[src/rtl/t_strobe_pkg.sv]
// Shared encodings for the toggle-strobe generator.
package t_strobe_pkg;

  // Run-mode encoding on the mode input.
  localparam logic [1:0] MODE_SINGLE = 2'b00;
  localparam logic [1:0] MODE_BURST  = 2'b01;
  localparam logic [1:0] MODE_CONT   = 2'b10;
  localparam logic [1:0] MODE_RSVD   = 2'b11;

  // FIRE: a pulse was issued at the last edge; GAP: waiting for the interval to expire.
  typedef enum logic [1:0] {
    IDLE,
    FIRE,
    GAP
  } state_e;

endpackage

[src/rtl/t_strobe_tick.sv]
// Interval down-counter: load on each pulse edge, count down to zero between pulses.
module t_strobe_tick #(
  parameter int unsigned W = 8
) (
  input  logic         clk,
  input  logic         rst,
  input  logic         load,
  input  logic [W-1:0] load_val,
  input  logic         count,
  output logic         zero
);

  logic [W-1:0] val_q;

  // Load takes priority; counting stops at zero.
  always_ff @(posedge clk or posedge rst) begin
    if (rst) begin
      val_q <= '0;
    end else if (load) begin
      val_q <= load_val;
    end else if (count && (val_q != '0)) begin
      val_q <= val_q - W'(1);
    end
  end

  assign zero = (val_q == '0);

endmodule

[src/rtl/t_strobe_gen.sv]
// Programmable toggle-strobe generator driving the t input of a T flip-flop.
module t_strobe_gen
  import t_strobe_pkg::*;
#(
  parameter int unsigned DIV_W = 8,
  parameter int unsigned CNT_W = 8
) (
  input  logic             clk,
  input  logic             rst,
  input  logic             start,
  input  logic             stop,
  input  logic [1:0]       mode,
  input  logic [DIV_W-1:0] div,
  input  logic [CNT_W-1:0] burst_len,
  output logic             t,
  output logic             busy,
  output logic             done,
  output logic [CNT_W-1:0] pulse_cnt
);

  state_e           state_q, state_d;
  logic [1:0]       mode_q, mode_d;
  logic [DIV_W-1:0] div_q, div_d;
  logic [CNT_W-1:0] rem_q, rem_d;   // pulses still to issue after the current one
  logic [CNT_W-1:0] cnt_q, cnt_d;
  logic             t_q, t_d;
  logic             done_q, done_d;

  logic             tick_load;
  logic [DIV_W-1:0] tick_load_val;
  logic             tick_count;
  logic             tick_zero;
  logic [DIV_W-1:0] div_in_eff;

  assign div_in_eff = (div == '0) ? DIV_W'(1) : div;

  t_strobe_tick #(
    .W (DIV_W)
  ) u_tick (
    .clk      (clk),
    .rst      (rst),
    .load     (tick_load),
    .load_val (tick_load_val),
    .count    (tick_count),
    .zero     (tick_zero)
  );

  // Next-state, pulse scheduling and handshake decode.
  always_comb begin
    state_d       = state_q;
    mode_d        = mode_q;
    div_d         = div_q;
    rem_d         = rem_q;
    cnt_d         = cnt_q;
    t_d           = 1'b0;
    done_d        = 1'b0;
    tick_load     = 1'b0;
    tick_load_val = div_q - DIV_W'(1);
    tick_count    = 1'b0;

    case (state_q)
      IDLE: begin
        if (start && (mode != MODE_RSVD)) begin
          mode_d        = mode;
          div_d         = div_in_eff;
          cnt_d         = '0;
          tick_load     = 1'b1;
          tick_load_val = div_in_eff - DIV_W'(1);
          if ((mode == MODE_BURST) && (burst_len == '0)) begin
            // Empty burst: complete immediately without ever going busy.
            done_d = 1'b1;
          end else begin
            t_d     = 1'b1;
            cnt_d   = CNT_W'(1);
            state_d = FIRE;
            rem_d   = (mode == MODE_BURST) ? burst_len - CNT_W'(1) : '0;
          end
        end
      end
      FIRE, GAP: begin
        if (stop) begin
          // Stop beats a pulse scheduled for the same edge.
          done_d  = 1'b1;
          state_d = IDLE;
        end else if ((mode_q != MODE_CONT) && (rem_q == '0)) begin
          done_d  = 1'b1;
          state_d = IDLE;
        end else if (tick_zero) begin
          t_d       = 1'b1;
          tick_load = 1'b1;
          state_d   = FIRE;
          if (~&cnt_q) begin
            cnt_d = cnt_q + CNT_W'(1);
          end
          if (mode_q == MODE_BURST) begin
            rem_d = rem_q - CNT_W'(1);
          end
        end else begin
          tick_count = 1'b1;
          state_d    = GAP;
        end
      end
      default: state_d = IDLE;
    endcase
  end

  // State and output registers.
  always_ff @(posedge clk or posedge rst) begin
    if (rst) begin
      state_q <= IDLE;
      mode_q  <= MODE_SINGLE;
      div_q   <= DIV_W'(1);
      rem_q   <= '0;
      cnt_q   <= '0;
      t_q     <= 1'b0;
      done_q  <= 1'b0;
    end else begin
      state_q <= state_d;
      mode_q  <= mode_d;
      div_q   <= div_d;
      rem_q   <= rem_d;
      cnt_q   <= cnt_d;
      t_q     <= t_d;
      done_q  <= done_d;
    end
  end

  assign t         = t_q;
  assign busy      = (state_q != IDLE);
  assign done      = done_q;
  assign pulse_cnt = cnt_q;

endmodule

[config.mk]
export PLATFORM = asap7
export DESIGN_NAME = t_strobe_gen
export DESIGN_NICKNAME = d
export VERILOG_FILES = /design/src/rtl/t_strobe_pkg.sv /design/src/rtl/t_strobe_tick.sv /design/src/rtl/t_strobe_gen.sv
export SDC_FILE = /design/constraint.sdc
export NUM_CORES = 1
export LEC_CHECK = 0
export ABC_CLOCK_PERIOD_IN_PS = 345
export BUFFER_PORTS_ARGS = -buffer_cell BUFx2_ASAP7_75t_R
export CORE_MARGIN = 1
export CORE_UTILIZATION = 61
export CORNER = TC
export CTS_BUF_LIST = BUFx8_ASAP7_75t_R
export DETAILED_ROUTE_END_ITERATION = 7
export PLACE_DENSITY = 0.95
export RECOVER_POWER = 25
export REMOVE_ABC_BUFFERS = 1
export SETUP_SLACK_MARGIN = 5.0
export SKIP_CTS_REPAIR_TIMING = 1
export SLEW_MARGIN = 20
export SYNTH_ARGS = -nofsm -noshare
export SYNTH_HDL_FRONTEND = slang
export SYNTH_SLANG_ARGS = --single-unit
[constraint.sdc]
# times in ps, capacitances in fF
create_clock -name clk -period 345 [get_ports clk]
set_clock_uncertainty 20 [all_clocks]
set_input_delay 51.75 -clock clk [delete_from_list [all_inputs] [get_ports clk]]
set_output_delay 51.75 -clock clk [all_outputs]
set_load 10 [all_outputs]
[asap7_excerpts/config.mk]
# From asap7/config.mk (excerpt)
# A value set with ?= is a default, which the design's own settings replace.
export DONT_USE_CELLS          = *x1p*_ASAP7* *xp*_ASAP7*
export DONT_USE_CELLS          += SDF* ICG*
export IO_PLACER_H             ?= M4
export IO_PLACER_V             ?= M5
export MIN_ROUTING_LAYER       ?= M2
export MIN_CLK_ROUTING_LAYER   ?= M4
export MAX_ROUTING_LAYER       ?= M7
[asap7_excerpts/tech.lef]
# From asap7/lef/asap7_tech_1x_201209.lef (excerpt)
LAYER M1
  TYPE ROUTING ;
  DIRECTION VERTICAL ;
  PITCH 0.036 ;
  WIDTH 0.018 ;
END M1
LAYER M2
  TYPE ROUTING ;
  DIRECTION HORIZONTAL ;
  WIDTH 0.018 ;
  PITCH 0.045 0.036 ;
END M2
LAYER M3
  TYPE ROUTING ;
  DIRECTION VERTICAL ;
  PITCH 0.036 ;
  WIDTH 0.018 ;
END M3
LAYER M4
  TYPE ROUTING ;
  DIRECTION HORIZONTAL ;
  PITCH 0.048 ;
  WIDTH 0.024 ;
END M4
LAYER M5
  TYPE ROUTING ;
  DIRECTION VERTICAL ;
  PITCH 0.048 ;
  WIDTH 0.024 ;
END M5
LAYER M6
  TYPE ROUTING ;
  DIRECTION HORIZONTAL ;
  PITCH 0.064 ;
  WIDTH 0.032 ;
END M6
LAYER M7
  TYPE ROUTING ;
  DIRECTION VERTICAL ;
  PITCH 0.064 ;
  WIDTH 0.032 ;
  TYPE ROUTING ;
  DIRECTION VERTICAL ;
END M7
# From asap7/lef/asap7sc7p5t_28_R_1x_220121a.lef (excerpt)
SITE asap7sc7p5t
  CLASS CORE ;
  SIZE 0.054 BY 0.270 ;
END asap7sc7p5t
[asap7_excerpts/setRC.tcl]
# From asap7/setRC.tcl (excerpt)
# kohm/um and fF/um, for estimates until the routed wires are extracted.
set_layer_rc -layer M2 -resistance 4.62311E-02 -capacitance 1.84542E-01
set_layer_rc -layer M3 -resistance 3.63251E-02 -capacitance 1.53955E-01
set_layer_rc -layer M4 -resistance 2.03083E-02 -capacitance 1.89434E-01
set_layer_rc -layer M5 -resistance 1.93005E-02 -capacitance 1.71593E-01
set_layer_rc -layer M6 -resistance 1.18619E-02 -capacitance 1.76146E-01
set_layer_rc -layer M7 -resistance 1.25311E-02 -capacitance 1.47030E-01
set_wire_rc -signal -resistance 3.23151E-02 -capacitance 1.73323E-01
set_wire_rc -clock -resistance 5.13971E-02 -capacitance 1.44549E-01
[asap7_excerpts/cells.lib]
/* An excerpt, not the whole library; the values are those that the flow read. It holds, for a
   selection of cell families, the type with the most instances after synthesis of run 1. Some cells
   of the worst setup path after layout of run 1 are included. Delay tables are given for some arcs
   of that path, cut to the rows and columns near its slews and loads. Of an arc's conditions, only
   those that set its delay on the path are kept. Further tables are examples, with their first few
   index points only. Units and nominal conditions, the same in each file, are given once.
   Everything else is left out. */
/* asap7/lib/NLDM/asap7sc7p5t_AO_RVT_TT_nldm_211120.lib.gz */
library (asap7sc7p5t_AO_RVT_TT_nldm_211120) {
  delay_model : table_lookup;
  capacitive_load_unit (1,ff);
  leakage_power_unit : "1pW";
  time_unit : "1ps";
  voltage_unit : "1V";
  input_threshold_pct_fall : 50;
  input_threshold_pct_rise : 50;
  nom_temperature : 25;
  nom_voltage : 0.7;
  output_threshold_pct_fall : 50;
  output_threshold_pct_rise : 50;
  slew_lower_threshold_pct_fall : 10;
  slew_lower_threshold_pct_rise : 10;
  slew_upper_threshold_pct_fall : 90;
  slew_upper_threshold_pct_rise : 90;
  operating_conditions (PVT_0P7V_25C) {
    process : 1;
    temperature : 25;
    voltage : 0.7;
  }
  lu_table_template (delay_template_7x7_x1) {
    variable_1 : input_net_transition;
    variable_2 : total_output_net_capacitance;
  }
  cell (AO221x1_ASAP7_75t_R) {
    area : 0.1458;
    pin (Y) {
      direction : output;
      function : "(A1 * A2) + (B1 * B2) + (C)";
      max_capacitance : 46.08;
      timing () {
        related_pin : "A2";
        timing_sense : positive_unate;
        timing_type : combinational;
        when : "(A1 * !B1 * !B2 * !C)";
        cell_rise (delay_template_7x7_x1) {
          index_1 ("20, 40, 80");
          index_2 ("0.72, 1.44");
          values ( \
            "29.5262, 33.2255", \
            "34.0803, 37.7603", \
            "41.2878, 45.0792" \
          );
        }
      }
    }
    pin (A1) {
      direction : input;
      capacitance : 0.47191;
      rise_capacitance : 0.464921;
      fall_capacitance : 0.47191;
    }
    pin (A2) {
      direction : input;
      capacitance : 0.437606;
      rise_capacitance : 0.435392;
      fall_capacitance : 0.437606;
    }
    pin (B1) {
      direction : input;
      capacitance : 0.517836;
      rise_capacitance : 0.517645;
      fall_capacitance : 0.517836;
    }
    pin (B2) {
      direction : input;
      capacitance : 0.484954;
      rise_capacitance : 0.484954;
      fall_capacitance : 0.479405;
    }
    pin (C) {
      direction : input;
      capacitance : 0.481658;
      rise_capacitance : 0.475252;
      fall_capacitance : 0.481658;
    }
  }
}
/* asap7/lib/NLDM/asap7sc7p5t_INVBUF_RVT_TT_nldm_220122.lib.gz */
library (asap7sc7p5t_INVBUF_RVT_TT_nldm_211120) {
  lu_table_template (delay_template_7x7_x1) {
    variable_1 : input_net_transition;
    variable_2 : total_output_net_capacitance;
  }
  cell (BUFx3_ASAP7_75t_R) {
    area : 0.08748;
    pin (Y) {
      direction : output;
      function : "A";
      max_capacitance : 92.16;
      timing () {
        related_pin : "A";
        timing_sense : positive_unate;
        timing_type : combinational;
        cell_fall (delay_template_7x7_x1) {
          index_1 ("40, 80");
          index_2 ("1.44, 2.88");
          values ( \
            "28.2286, 30.5576", \
            "36.802, 39.3076" \
          );
        }
      }
    }
    pin (A) {
      direction : input;
      capacitance : 0.62959;
      rise_capacitance : 0.62959;
      fall_capacitance : 0.629566;
    }
  }
  cell (BUFx5_ASAP7_75t_R) {
    area : 0.11664;
    pin (Y) {
      direction : output;
      function : "A";
      max_capacitance : 184.32;
      timing () {
        related_pin : "A";
        timing_sense : positive_unate;
        timing_type : combinational;
        cell_rise (delay_template_7x7_x1) {
          index_1 ("40, 80");
          index_2 ("11.52, 23.04, 46.08");
          values ( \
            "40.1994, 49.8038, 68.4584", \
            "49.3706, 59.0758, 77.7183" \
          );
        }
      }
    }
    pin (A) {
      direction : input;
      capacitance : 0.629797;
      rise_capacitance : 0.629797;
      fall_capacitance : 0.629373;
    }
  }
  cell (INVx1_ASAP7_75t_R) {
    area : 0.04374;
    leakage_power () {
      value : 51.1588;
    }
    pin (Y) {
      direction : output;
      function : "!A";
      max_capacitance : 46.08;
    }
    pin (A) {
      direction : input;
      capacitance : 0.619928;
      rise_capacitance : 0.619928;
      fall_capacitance : 0.619647;
    }
  }
}
/* asap7/lib/NLDM/asap7sc7p5t_OA_RVT_TT_nldm_211120.lib.gz */
library (asap7sc7p5t_OA_RVT_TT_nldm_211120) {
  lu_table_template (delay_template_7x7_x1) {
    variable_1 : input_net_transition;
    variable_2 : total_output_net_capacitance;
  }
  cell (OAI21x1_ASAP7_75t_R) {
    area : 0.11664;
    pin (Y) {
      direction : output;
      function : "(!A1 * !A2) + (!B)";
      max_capacitance : 46.08;
      timing () {
        related_pin : "B";
        timing_sense : negative_unate;
        timing_type : combinational;
        when : "(!A1 * A2)";
        cell_fall (delay_template_7x7_x1) {
          index_1 ("40, 80");
          index_2 ("2.88, 5.76, 11.52");
          values ( \
            "25.0625, 34.3845, 50.7779", \
            "32.9824, 45.1841, 64.108" \
          );
        }
      }
    }
    pin (A1) {
      direction : input;
      capacitance : 1.1124;
      rise_capacitance : 1.1124;
      fall_capacitance : 1.09705;
    }
    pin (A2) {
      direction : input;
      capacitance : 0.952497;
      rise_capacitance : 0.952497;
      fall_capacitance : 0.952422;
    }
    pin (B) {
      direction : input;
      capacitance : 1.25069;
      rise_capacitance : 1.24855;
      fall_capacitance : 1.25069;
    }
  }
}
/* asap7/lib/NLDM/asap7sc7p5t_SEQ_RVT_TT_nldm_220123.lib */
library (asap7sc7p5t_SEQ_RVT_TT_nldm_220123) {
  lu_table_template (delay_template_7x7) {
    variable_1 : input_net_transition;
    variable_2 : total_output_net_capacitance;
  }
  power_lut_template (passive_power_template_7x1) {
    variable_1 : input_transition_time;
  }
  cell (DFFASRHQNx1_ASAP7_75t_R) {
    area : 0.37908;
    leakage_power () {
      value : 288.555;
    }
    pin (QN) {
      direction : output;
      function : "IQN";
      max_capacitance : 46.08;
      timing () {
        related_pin : "CLK";
        timing_sense : non_unate;
        timing_type : rising_edge;
        cell_fall (delay_template_7x7) {
          index_1 ("10, 20");
          index_2 ("2.88, 5.76");
          values ( \
            "68.9454, 82.3745", \
            "72.3062, 85.7377" \
          );
        }
      }
    }
    pin (CLK) {
      direction : input;
      capacitance : 0.462899;
      rise_capacitance : 0.462899;
      fall_capacitance : 0.461096;
      internal_power () {
        when : "(!D * !RESETN * !SETN * !QN)";
        rise_power (passive_power_template_7x1) {
          index_1 ("5, 10, 20");
          values ( \
            "0.267014, 0.264108, 0.259228" \
          );
        }
      }
    }
    pin (D) {
      direction : input;
      capacitance : 0.561679;
      rise_capacitance : 0.561679;
      fall_capacitance : 0.558755;
    }
    pin (RESETN) {
      direction : input;
      capacitance : 0.73979;
      rise_capacitance : 0.73979;
      fall_capacitance : 0.737324;
    }
    pin (SETN) {
      direction : input;
      capacitance : 1.07945;
      rise_capacitance : 1.07724;
      fall_capacitance : 1.07945;
    }
    ff (IQN,IQNN) {
      clear : "!SETN";
      clocked_on : "CLK";
      next_state : "!D";
      preset : "!RESETN";
    }
  }
}
/* asap7/lib/NLDM/asap7sc7p5t_SIMPLE_RVT_TT_nldm_211120.lib.gz */
library (asap7sc7p5t_SIMPLE_RVT_TT_nldm_211120) {
  lu_table_template (delay_template_7x7_x1) {
    variable_1 : input_net_transition;
    variable_2 : total_output_net_capacitance;
  }
  cell (AND2x2_ASAP7_75t_R) {
    area : 0.08748;
    pin (Y) {
      direction : output;
      function : "(A * B)";
      max_capacitance : 92.16;
      timing () {
        related_pin : "A";
        timing_sense : positive_unate;
        timing_type : combinational;
        cell_fall (delay_template_7x7_x1) {
          index_1 ("40, 80, 160");
          index_2 ("1.44, 2.88, 5.76");
          values ( \
            "32.0602, 35.2617, 40.5906", \
            "42.0096, 45.4473, 51.0381", \
            "56.0245, 59.8294, 65.762" \
          );
        }
      }
    }
    pin (A) {
      direction : input;
      capacitance : 0.483326;
      rise_capacitance : 0.483326;
      fall_capacitance : 0.470103;
    }
    pin (B) {
      direction : input;
      capacitance : 0.526322;
      rise_capacitance : 0.526025;
      fall_capacitance : 0.526322;
    }
  }
  cell (NAND2x1_ASAP7_75t_R) {
    area : 0.08748;
    leakage_power () {
      value : 91.2355;
    }
    pin (Y) {
      direction : output;
      function : "(!A) + (!B)";
      max_capacitance : 46.08;
    }
    pin (A) {
      direction : input;
      capacitance : 0.990183;
      rise_capacitance : 0.990183;
      fall_capacitance : 0.953971;
    }
    pin (B) {
      direction : input;
      capacitance : 0.990331;
      rise_capacitance : 0.988843;
      fall_capacitance : 0.990331;
    }
  }
  cell (NAND3x1_ASAP7_75t_R) {
    area : 0.16038;
    pin (Y) {
      direction : output;
      function : "(!A) + (!B) + (!C)";
      max_capacitance : 46.08;
      timing () {
        related_pin : "B";
        timing_sense : negative_unate;
        timing_type : combinational;
        cell_rise (delay_template_7x7_x1) {
          index_1 ("10, 20");
          index_2 ("2.88, 5.76");
          values ( \
            "22.8846, 34.4441", \
            "26.4551, 37.9972" \
          );
        }
      }
    }
    pin (A) {
      direction : input;
      capacitance : 1.29358;
      rise_capacitance : 1.29249;
      fall_capacitance : 1.29358;
    }
    pin (B) {
      direction : input;
      capacitance : 1.26033;
      rise_capacitance : 1.26033;
      fall_capacitance : 1.20717;
    }
    pin (C) {
      direction : input;
      capacitance : 1.208;
      rise_capacitance : 1.208;
      fall_capacitance : 1.14982;
    }
  }
}
Use of the excerpt's cells after synthesis of run 1

Instances and area:

| library cell     | count | area (um^2) |
|---|---|---|
| DFFASRHQNx1      | 38    | 14.405 |
| INVx1            | 36    | 1.575 |
| NAND2x1          | 24    | 2.100 |
| OAI21x1          | 14    | 1.633 |
| AND2x2           | 7     | 0.612 |
| BUFx3            | 3     | 0.262 |
| NAND3x1          | 2     | 0.321 |
| AO221x1          | 1     | 0.146 |
| other types (28) | 174   | 19.289 |
| total            | 299   | 40.343 |

Cell delays on the worst setup path of the routed design of run 1

Loads are pin plus wire capacitance. Wire resistance can move a delay away from a plain table lookup.

Path type: register to register
Launch clock arrival: 47.5 ps

Arcs:

| library cell | timing arc | edges        | wire delay to the input (ps) | input transition (ps) | fanout | output load (fF) | cell delay (ps) |
|---|---|---|---|---|---|---|---|
| DFFASRHQNx1  | CLK -> QN  | rise -> fall | 0.0                          | 16.7                  | 3      | 3.17             | 72.4 |
| AND2x2       | A -> Y     | fall -> fall | 0.1                          | 40.5                  | 4      | 3.14             | 35.7 |
| NAND3x1      | B -> Y     | fall -> rise | 0.2                          | 16.4                  | 6      | 3.75             | 28.5 |
| BUFx5        | A -> Y     | rise -> rise | 0.5                          | 45.9                  | 35     | 32.01            | 51.9 |
| OAI21x1      | B -> Y     | rise -> fall | 6.4                          | 72.1                  | 5      | 3.94             | 35.5 |
| BUFx3        | A -> Y     | fall -> fall | 0.3                          | 43.4                  | 2      | 2.08             | 29.9 |
| OAI21x1      | B -> Y     | fall -> rise | 0.4                          | 10.9                  | 1      | 0.60             | 7.5 |
| AO221x1      | A2 -> Y    | rise -> rise | 0.1                          | 24.6                  | 1      | 0.60             | 29.9 |

Arrival: 347.0 ps
Data required time: 358.1 ps
Slack: 11.1 ps

==> flow_metrics.env, run 1 <==
export IMPL_max_vdd_ir_drop_mv=3.884
export IMPL_r2r_end="u_tick.val_q[6]"
export IMPL_timing_final_setup_violations=0
export IMPL_route_detailed_wl_per_inst_um=1.852
export IMPL_buffer_ports_inserted=32
export IMPL_crit_path_start_kind="flop"
export IMPL_status="finished, final reports clean"
export IMPL_cp_max_fo=35
export IMPL_cts_htree_levels=2
export IMPL_min_delay_path_class="input port to async pin"
export IMPL_core_region_area_um2=63.42
export IMPL_leakage_nw=33.13
export IMPL_power_density_nw_per_um2=15260
export IMPL_setup_tns_final_ps=0
export IMPL_timing_worst_slew_pin_value_ps=123.4
export IMPL_detail_route_wirelength_um=815
export IMPL_cts_buffers=5
export IMPL_postRouteAntennaNets=0
export IMPL_sum_of_net_half_perimeters_after_detailed_placement_um=618.3
export IMPL_criticalPathCategory="flop to flop"
export IMPL_routability_congestion=0.5875
export IMPL_drc=0
export IMPL_die_height_um=10.13
export IMPL_gr_total_overflow=0
export IMPL_worst_endpoint_arrival_ps=347
export IMPL_clock_sink_count=38
export IMPL_numPlacedInstances=430
export IMPL_antenna_cells=0
export IMPL_final_min_period_over_clock_period=0.9678
export IMPL_grt_pass1_wl_um=1324
export IMPL_synthesis_area_per_instance_um2=0.1349
export IMPL_final_hold_violation_count=0
export IMPL_ys_warnings_count=1
export IMPL_fin_nets=403
export IMPL_async_flop_share=1.000
export IMPL_floorplan_initialDensity=0.6361
export IMPL_clk_latency_ps=49
export IMPL_synth_flop_cell="DFFASRHQNx1"
export IMPL_synth_cell_area_um2=40.34
export IMPL_cts_path_max_buffers=2
export IMPL_clock_tree_root_cell="BUFx8"
export IMPL_detail_route_vias_per_cell=7.198
export IMPL_drt_first_pass_iters=4
export IMPL_max_clock_freq_mhz=2995
export IMPL_fin_cells=440
export IMPL_first_global_vias=2868
export IMPL_post_synth_num_cell_types=36
export IMPL_rsz_0062_raised_after_global_routing="false"
export IMPL_tritoncts="built"
export IMPL_synthesis_to_layout_area_growth_pct=18.61
export IMPL_die_width_um=10.13
export IMPL_postSynthRegisterBits=38
export IMPL_cp_required_ps=358
export IMPL_grt_overall_usage=0.1020
export IMPL_regToRegStartpoint="state_q[0]"
export IMPL_mostFrequentLayoutCells="38 x DFFASRHQNx1, 38 x TIEHIx1, 36 x INVx1"
export IMPL_dr_total_vias=3167
export IMPL_postSynthCellCount=299
export IMPL_timing_final_max_slew_violations=0
export IMPL_drt_iter0_markers=40
export IMPL_rows=29
export IMPL_largest_net_degree_at_the_start_of_global_routing=36
export IMPL_timing_final_crit_period_ps=333.9
export IMPL_final_layout_size_suffix_gt1_frac=0.3194
export IMPL_number_of_maximum_capacitance_violations=0
export IMPL_worst_setup_path_end_kind="flop"
export IMPL_relSlewSlack=0.6143
export IMPL_timing_reg2reg_setup_slack_ps=11
export IMPL_clkTransAtPathRegs_ps=17
export IMPL_synth_sequential_area_ratio=0.3571
export IMPL_reg2reg_depth=7
export IMPL_num_ports=33
export IMPL_design_die_area_um2=102.7
routing by layer:
metal,up-vias,GRT usage,wire length [um]
M7,-,0,0
M6,0,0,0
M5,0,0.02832,23
M4,19,0.02514,89
M3,221,0.2166,428
M2,1742,0.2248,273
M1,1185,-,-
how the worst max path moves through the flow:
stage                from  slack [ps]  cells after the start               to
2_1_floorplan  state_q[0]        -105                      5         rem_q[0]
3_3_place_gp   state_q[0]       -0.02                      6  u_tick.val_q[5]
3_5_place_dp   state_q[0]         -10                      6  u_tick.val_q[5]
4_1_cts        state_q[0]          -5                      6  u_tick.val_q[5]
5_1_grt        state_q[0]           3                      7  u_tick.val_q[6]
6_report       state_q[0]          11                      7  u_tick.val_q[6]
critical path, stage by stage, from the launching register on:
cell	delay, ps
DFFASRHQNx1	72
AND2x2	36
NAND3x1	28
BUFx5	52
OAI21x1	36
BUFx3	30
OAI21x1	8
AO221x1	30
per-stage QoR:
step / total power, mW / utilization / hold slack [ps] / instance area [um^2] / setup slack [ps]
floorplan: 0.5314 / - / 38.89 / 40.90 / -104.7
detailed placement: 0.6130 / 0.7326 / 42.11 / 46.47 / -10.48
CTS: 0.7227 / 0.7515 / 4.416 / 47.66 / -4.776
global placement: 0.6035 / 0.7326 / 41.84 / 46.47 / -0.01962
global route: 0.7520 / 0.7545 / 4.903 / 47.85 / 2.695
finish: 0.7303 / 0.7545 / 2.766 / 47.85 / 11.11
power breakdown:
group	leakage [nW]	switching, mW	internal (mW)
combinational	25.1	0.205	0.176
clock	1.59	0.0481	0.0612
sequential	6.49	0.0519	0.188
flip-flops by register name, summed over array words and instances, names as in the netlist:
register      count
rem_q             8
state_q           2
pulse_cnt         8
div_q             8
t                 1
done              1
mode_q            2
u_tick.val_q      8
Yosys cell counts (2+ instances only):
master | instances | area, um^2
BUFx3 | 3 | 0.2624
AO32x1 | 3 | 0.3499
OR2x2 | 7 | 0.6124
DFFASRHQNx1 | 38 | 14.41
OR5x1 | 3 | 0.3499
OA31x2 | 4 | 0.8748
AO22x1 | 5 | 0.6561
NAND3x1 | 2 | 0.3208
XOR2x2 | 4 | 0.6415
AO21x1 | 12 | 1.050
OA21x2 | 19 | 1.939
AOI211x1 | 4 | 0.6998
XNOR2x2 | 11 | 1.764
NOR3x1 | 3 | 0.4811
OA211x2 | 9 | 1.050
AND4x1 | 11 | 1.123
OAI21x1 | 14 | 1.633
AND3x1 | 14 | 1.225
AND2x2 | 7 | 0.6124
AND5x1 | 3 | 0.3499
BUFx2 | 9 | 0.6561
OR4x1 | 7 | 0.7144
OR3x1 | 19 | 1.662
NAND2x1 | 24 | 2.100
INVx1 | 36 | 1.575
AOI21x1 | 8 | 0.9331
OAI22x1 | 2 | 0.2916
NOR2x1 | 10 | 0.8748
final cells by class:
class,instances,area [um^2]
clock buffer,6,1.050
clock inverter,2,0.1458
fill,303,15.57
inverter,36,1.575
multi-input combinational,211,23.26
sequential,38,14.41
tap,58,1.691
tie,38,1.662
timing repair buffer,51,4.068
cells by family (layout without fill, tap and decap cells):
kind of cell           count (synthesis)  in the layout  share of synthesized area
AO/OA/AOI/OAI                         84             84                     0.2508
XOR/XNOR                              16             16                    0.06397
buffers and inverters                 49             95                    0.06541
flip-flops                            38             38                     0.3571
other                                  1             38                   0.001084
AND/OR/NAND/NOR                      111            111                     0.2617
Note: power is estimated with default switching activity, not from simulation.
==> inputs of run 2 (changes only) <==
--- a/config.mk
+++ b/config.mk
@@ -5,6 +5,7 @@
 export SDC_FILE = /design/constraint.sdc
 export NUM_CORES = 1
 export LEC_CHECK = 0
+export ABC_AREA = 1
 export ABC_CLOCK_PERIOD_IN_PS = 345
 export BUFFER_PORTS_ARGS = -buffer_cell BUFx2_ASAP7_75t_R
 export CORE_MARGIN = 1
@@ -12,7 +13,7 @@
 export CORNER = TC
 export CTS_BUF_LIST = BUFx8_ASAP7_75t_R
 export DETAILED_ROUTE_END_ITERATION = 7
-export PLACE_DENSITY = 0.95
+export PLACE_DENSITY = 0.94
 export RECOVER_POWER = 25
 export REMOVE_ABC_BUFFERS = 1
 export SETUP_SLACK_MARGIN = 5.0
==> flow_metrics.env, run 2 <==
export IMPL_status="finished, final reports clean"
export IMPL_grt_overall_usage=0.09299
export IMPL_sequentialPowerShare=0.298
export IMPL_clock_sink_count=38
export IMPL_routability_congestion=0.5869
export IMPL_leakage_nw=37.43
export IMPL_drt_first_pass_iters=4
export IMPL_netSwitchingFraction=0.4555
export IMPL_drc=0
export IMPL_gr_total_overflow=0
export IMPL_cp_max_fo=4
export IMPL_design_die_area_um2=113.7
export IMPL_async_flop_share=1.000
export IMPL_first_global_vias=3056
export IMPL_synth_largest_area_cell="DFFASRHQNx1"
export IMPL_power_density_nw_per_um2=13330
export IMPL_detail_route_wirelength_um=827
export IMPL_postSynthCellCount=353
export IMPL_post_synth_num_cell_types=33
export IMPL_crit_path_frequent_cell="NOR2x1"
export IMPL_cpLargestDelayFamily="simple AND/OR/NAND/NOR gates"
export IMPL_cts_htree_levels=2
export IMPL_timing_final_crit_period_ps=331.6
export IMPL_mostFrequentLayoutCells="53 x INVx1, 41 x AOI21x1, 38 x DFFASRHQNx1, 38 x TIEHIx1, 34 x OAI21x1"
export IMPL_crit_buf_inv=0
export IMPL_detail_route_vias_per_cell=6.370
export IMPL_worst_endpoint_arrival_ps=343
export IMPL_critical_path_depth=8
export IMPL_critical_path_slowest_cell="DFFASRHQNx1"
export IMPL_setup_tns_final_ps=0
export IMPL_synth_flop_cell="DFFASRHQNx1"
export IMPL_core_region_area_um2=71.86
export IMPL_postRouteAntennaNets=0
export IMPL_floorplan_initialDensity=0.6368
export IMPL_nFillCells=347
export IMPL_grt_pass1_wl_um=1366
export IMPL_max_clock_freq_mhz=3016
export IMPL_antenna_cells=0
export IMPL_clock_tree_root_cell="BUFx8"
export IMPL_cts_buffers=5
export IMPL_timing_worst_slew_pin_value_ps=120.9
export IMPL_dr_total_vias=3217
export IMPL_clk_latency_ps=48
export IMPL_route_detailed_wl_per_inst_um=1.638
export IMPL_cp_required_ps=356
export IMPL_most_frequent_standard_cell_in_the_layout_excluding_fill_and_tap_cells="INVx1"
export IMPL_max_vdd_ir_drop_mv=4.183
export IMPL_synth_area_top_cells="DFFASRHQNx1 31%, AOI21x1 10%, OAI21x1 8.7%"
export IMPL_crit_path_start_kind="flop"
export IMPL_synth_sequential_area_ratio=0.3147
export IMPL_yosys_top_cells_count="53 x INVx1, 41 x AOI21x1, 38 x DFFASRHQNx1, 34 x OAI21x1"
export IMPL_drt_iter0_markers=53
export IMPL_final_min_period_over_clock_period=0.9612
export IMPL_rows=31
export IMPL_criticalPathCategory="flop to flop"
export IMPL_postSynthRegisterBits=38
export IMPL_combinationalPowerShare=0.566
export IMPL_number_of_maximum_capacitance_violations=0
export IMPL_reg2reg_depth=8
export IMPL_fin_nets=464
export IMPL_die_width_um=10.66
export IMPL_final_hold_violation_count=0
export IMPL_buffer_ports_inserted=32
export IMPL_synth_top_area_share=0.3147
export IMPL_power_net_switching_mw=0.3269
export IMPL_timing_final_setup_violations=0
export IMPL_sum_of_net_half_perimeters_after_detailed_placement_um=674.2
export IMPL_p_total_mw=0.7177
export IMPL_tritoncts="built"
export IMPL_num_ports=33
export IMPL_power_internal_mw=0.3908
export IMPL_cp_slowest_stage_delay_ps=70
export IMPL_min_delay_path_class="input port to flop"
export IMPL_ys_warnings_count=1
export IMPL_min_path_cells=2
export IMPL_rsz_0062_raised_after_global_routing="false"
export IMPL_synthesis_area_per_instance_um2=0.1297
export IMPL_die_height_um=10.66
export IMPL_timing_final_max_slew_violations=0
export IMPL_synthesis_to_layout_area_growth_pct=17.65
export IMPL_final_layout_size_suffix_gt1_frac=0.2799
export IMPL_synth_cell_area_um2=45.77
export IMPL_crit_chain="NAND2x2 -> NOR2x1 -> NAND2x1 -> NOR2x1 -> AOI21x1 -> NOR2x1 -> AO21x1 -> AOI21x1"
export IMPL_clkTransAtPathRegs_ps=16
export IMPL_power_frac_clock=0.136
export IMPL_cts_path_max_buffers=2
export IMPL_largest_net_degree_at_the_start_of_global_routing=25
export IMPL_post_synth_top_count_cell="INVx1"
export IMPL_worst_setup_path_end_kind="flop"
export IMPL_relSlewSlack=0.6220
## run 2: cell types whose count changed after synthesis, moves of 8 or more
cell	previous run	this run
AOI21x1	8	41
NOR2x1	10	32
OAI21x1	14	34
INVx1	36	53
OR3x1	19	2
OA21x2	19	6
AO21x1	12	24
AND4x1	11	0
XOR2x2	4	15
NAND2x2	0	10
OA211x2	9	0
XNOR2x2	11	2
NAND2x1	24	32
## run 2: logic make-up after synthesis
family	synth area share
AO/OA/AOI/OAI	0.2752
XOR/XNOR	0.05957
buffers and inverters	0.07518
flip-flops	0.3147
other	0.0009557
AND/OR/NAND/NOR	0.2743
## run 2: per-layer routing
| metal | vias to the layer above | track usage | wire length (um) |
|---|---|---|---|
| M1 | 1274 | - | - |
| M2 | 1738 | 0.2031 | 283 |
| M3 | 181 | 0.2047 | 444 |
| M4 | 24 | 0.02308 | 78 |
| M5 | 0 | 0.01875 | 21 |
| M6 | 0 | 0 | 0 |
| M7 | - | 0 | 0 |
## run 2: final timing paths
check	start	to	slack, ps
max reg2reg	u_tick.val_q[0]	u_tick.val_q[6]	13
min reg2reg	pulse_cnt[7]	pulse_cnt[7]	38
min	div[4]	div_q[4]	8
max in group asynchronous	rst	div_q[0]	160
min in group asynchronous	rst	pulse_cnt[3]	10
max	u_tick.val_q[0]	u_tick.val_q[6]	13
## run 2: layout make-up
cell class | instances | area, um^2 | area share
Timing Repair Buffer | 54 | 4.389 | 0.08151
Multi-Input combinational cell | 248 | 27.89 | 0.5180
Tap cell | 62 | 1.808 | 0.03358
Sequential cell | 38 | 14.41 | 0.2675
Inverter | 57 | 2.624 | 0.04874
Clock buffer | 5 | 0.8748 | 0.01625
Clock inverter | 3 | 0.1895 | 0.003520
Tie cell | 38 | 1.662 | 0.03087
## run 2: worst reg2reg max path: cells and delay by family, from the launching register on
family	cells	stage delay (ps)
compound gates	3	77
flops	1	70
simple gates	5	149
## run 2: power groups by stage
stage               clock, mW  sequential (mW)  combinational, mW
floorplan                   0            0.217              0.326
global placement            0            0.215              0.384
detailed placement          0            0.217              0.392
CTS                    0.0979            0.215              0.394
global route            0.102            0.217              0.424
finish                 0.0973            0.214              0.406
## run 2: metrics by stage
step	utilization	hold slack, ps	cells	cell area (um^2)	setup slack, ps
after floorplan	-	36.46	381	46.57	-50.24
after global placement	0.7231	38.73	488	51.96	15.50
after detailed placement	0.7231	38.77	488	51.96	5.889
after CTS	0.7379	7.861	496	53.03	9.280
after global routing	0.7492	7.324	505	53.84	6.004
final	0.7492	7.769	505	53.84	13.39
==> inputs of run 3 (changes only) <==
--- a/config.mk
+++ b/config.mk
@@ -6,7 +6,7 @@
 export NUM_CORES = 1
 export LEC_CHECK = 0
 export ABC_AREA = 1
-export ABC_CLOCK_PERIOD_IN_PS = 345
+export ABC_CLOCK_PERIOD_IN_PS = 310
 export BUFFER_PORTS_ARGS = -buffer_cell BUFx2_ASAP7_75t_R
 export CORE_MARGIN = 1
 export CORE_UTILIZATION = 61
==> constraint.sdc (replaced) <==
# times in ps, capacitances in fF
create_clock -name clk -period 310 [get_ports clk]
set_clock_uncertainty 20 [all_clocks]
set_input_delay 46.5 -clock clk [delete_from_list [all_inputs] [get_ports clk]]
set_output_delay 46.5 -clock clk [all_outputs]
set_load 10 [all_outputs]
==> flow_metrics.env, run 3 (synthesized netlist as in run 2, its figures left out) <==
export IMPL_final_hold_violation_count=0
export IMPL_power_net_switching_mw=0.3708
export IMPL_criticalPathCategory="flop to flop"
export IMPL_cts_path_max_buffers=2
export IMPL_dr_total_vias=3399
export IMPL_die_height_um=10.66
export IMPL_detail_route_wirelength_um=886
export IMPL_rsz_0062_raised_after_global_routing="true"
export IMPL_min_delay_path_class="input port to flop"
export IMPL_grt_overall_usage=0.09832
export IMPL_timing_final_crit_period_ps=303.1
export IMPL_max_vdd_ir_drop_mv=4.454
export IMPL_postRouteAntennaNets=0
export IMPL_cp_required_ps=331
export IMPL_combinationalPowerShare=0.597
export IMPL_leakage_nw=41.80
export IMPL_power_internal_mw=0.4662
export IMPL_p_total_mw=0.8370
export IMPL_number_of_maximum_capacitance_violations=0
export IMPL_final_layout_size_suffix_gt1_frac=0.3198
export IMPL_clock_sink_count=38
export IMPL_die_width_um=10.66
export IMPL_cts_htree_levels=2
export IMPL_wl_m2_um=285
export IMPL_power_density_nw_per_um2=14830
export IMPL_sum_of_net_half_perimeters_after_detailed_placement_um=705.4
export IMPL_numPlacedInstances=512
export IMPL_drt_iter0_markers=61
export IMPL_worst_endpoint_arrival_ps=325
export IMPL_detail_route_vias_per_cell=6.401
export IMPL_largest_net_degree_at_the_start_of_global_routing=39
export IMPL_max_clock_freq_mhz=3299
export IMPL_relSlewSlack=0.4492
export IMPL_buffer_ports_inserted=32
export IMPL_sequentialPowerShare=0.280
export IMPL_rows=31
export IMPL_worst_setup_path_end_kind="flop"
export IMPL_routability_congestion=0.5676
export IMPL_clock_tree_root_cell="BUFx8"
export IMPL_final_min_period_over_clock_period=0.9777
export IMPL_status="finished, final reports clean"
export IMPL_routed_wl_m3_um=491
export IMPL_clkTransAtPathRegs_ps=15
export IMPL_synthesis_to_layout_area_growth_pct=23.29
export IMPL_route_m4_wl_um=82
export IMPL_timing_final_setup_violations=0
export IMPL_crit_path_start_kind="flop"
export IMPL_fin_nets=491
export IMPL_grt_pass1_wl_um=1451
export IMPL_drt_first_pass_iters=4
export IMPL_floorplan_initialDensity=0.6368
export IMPL_num_ports=33
export IMPL_gr_total_overflow=0
export IMPL_netSwitchingFraction=0.4430
export IMPL_most_frequent_standard_cell_in_the_layout_excluding_fill_and_tap_cells="INVx1"
export IMPL_mostFrequentLayoutCells="54 x INVx1, 41 x AOI21x1, 41 x BUFx3"
export IMPL_timing_worst_slew_pin_value_ps=176.2
export IMPL_core_region_area_um2=71.86
export IMPL_design_die_area_um2=113.7
export IMPL_drc=0
export IMPL_timing_final_max_slew_violations=0
export IMPL_antenna_cells=0
export IMPL_power_frac_clock=0.122
export IMPL_fin_cells=531
export IMPL_cp_max_fo=6
export IMPL_clk_latency_ps=48
export IMPL_tritoncts="built"
export IMPL_first_global_vias=3302
export IMPL_route_detailed_wl_per_inst_um=1.669
export IMPL_cts_buffers=5
-- run 3: cell types whose count changed in the layout (fill, tap and decap cells not counted), sizes merged --
cell | before | now
INV | 60 | 59
BUF | 59 | 86
-- run 3: worst max-delay path: stages (launching register included) --
cell	delay (ps)
DFFASRHQNx1	66
NAND2x1	23
NOR2x1	24
NAND3x2	24
INVx2	11
OAI21x1	40
BUFx6f	34
OAI21x1	19
OAI21x1	19
OAI21x1	15
-- run 3: stage by stage --
stage                     TNS [ps]  hold WS, ps    util  area (um^2)  worst slack (ps)
final                            0        2.177  0.7851        56.42             6.919
after detailed placement    -4.671        38.59  0.7547        54.24            -2.840
after floorplan              -1435        34.41       -        46.57            -85.24
after global placement           0        37.58  0.7547        54.24             8.650
after global routing             0        2.165  0.7851        56.42            0.3891
after CTS                        0        2.483  0.7681        55.20            0.2458
-- run 3: worst paths after layout --
check,start,endpoint,slack [ps],cells after the start
max in group asynchronous,rst,div_q[0],157,3
min in group asynchronous,rst,done,33,3
max reg2reg,rem_q[4],rem_q[6],7,9
max,rem_q[4],rem_q[6],7,9
min,div[4],div_q[4],2,2
min reg2reg,pulse_cnt[7],pulse_cnt[7],40,1
-- run 3: routing by layer --
metal  global-route usage  share of wire  vias to the layer above
M6                      0              0                        0
M3                 0.2277           0.55                      191
M1                      -              -                     1327
M2                 0.2015           0.32                     1854
M5                0.01875          0.029                        0
M4                0.02488          0.093                       27
M7                      0              0                        -
-- run 3: cell type report --
type | count | area [um^2]
well taps | 62 | 1.808
repair buffers | 81 | 6.940
multi-input cells | 248 | 28.01
fillers | 301 | 15.44
flip-flops and latches | 38 | 14.41
clock inverters | 2 | 0.08748
tie cells | 38 | 1.662
clock buffers | 5 | 0.8748
inverters | 57 | 2.639
-- run 3: power groups by stage --
stage	Combinational (mW)	Clock [mW]	Sequential, mW
CTS	0.480	0.104	0.236
detailed placement	0.477	0	0.238
floorplan	0.363	0	0.241
finish	0.500	0.102	0.235
global placement	0.467	0	0.236
global route	0.519	0.109	0.237
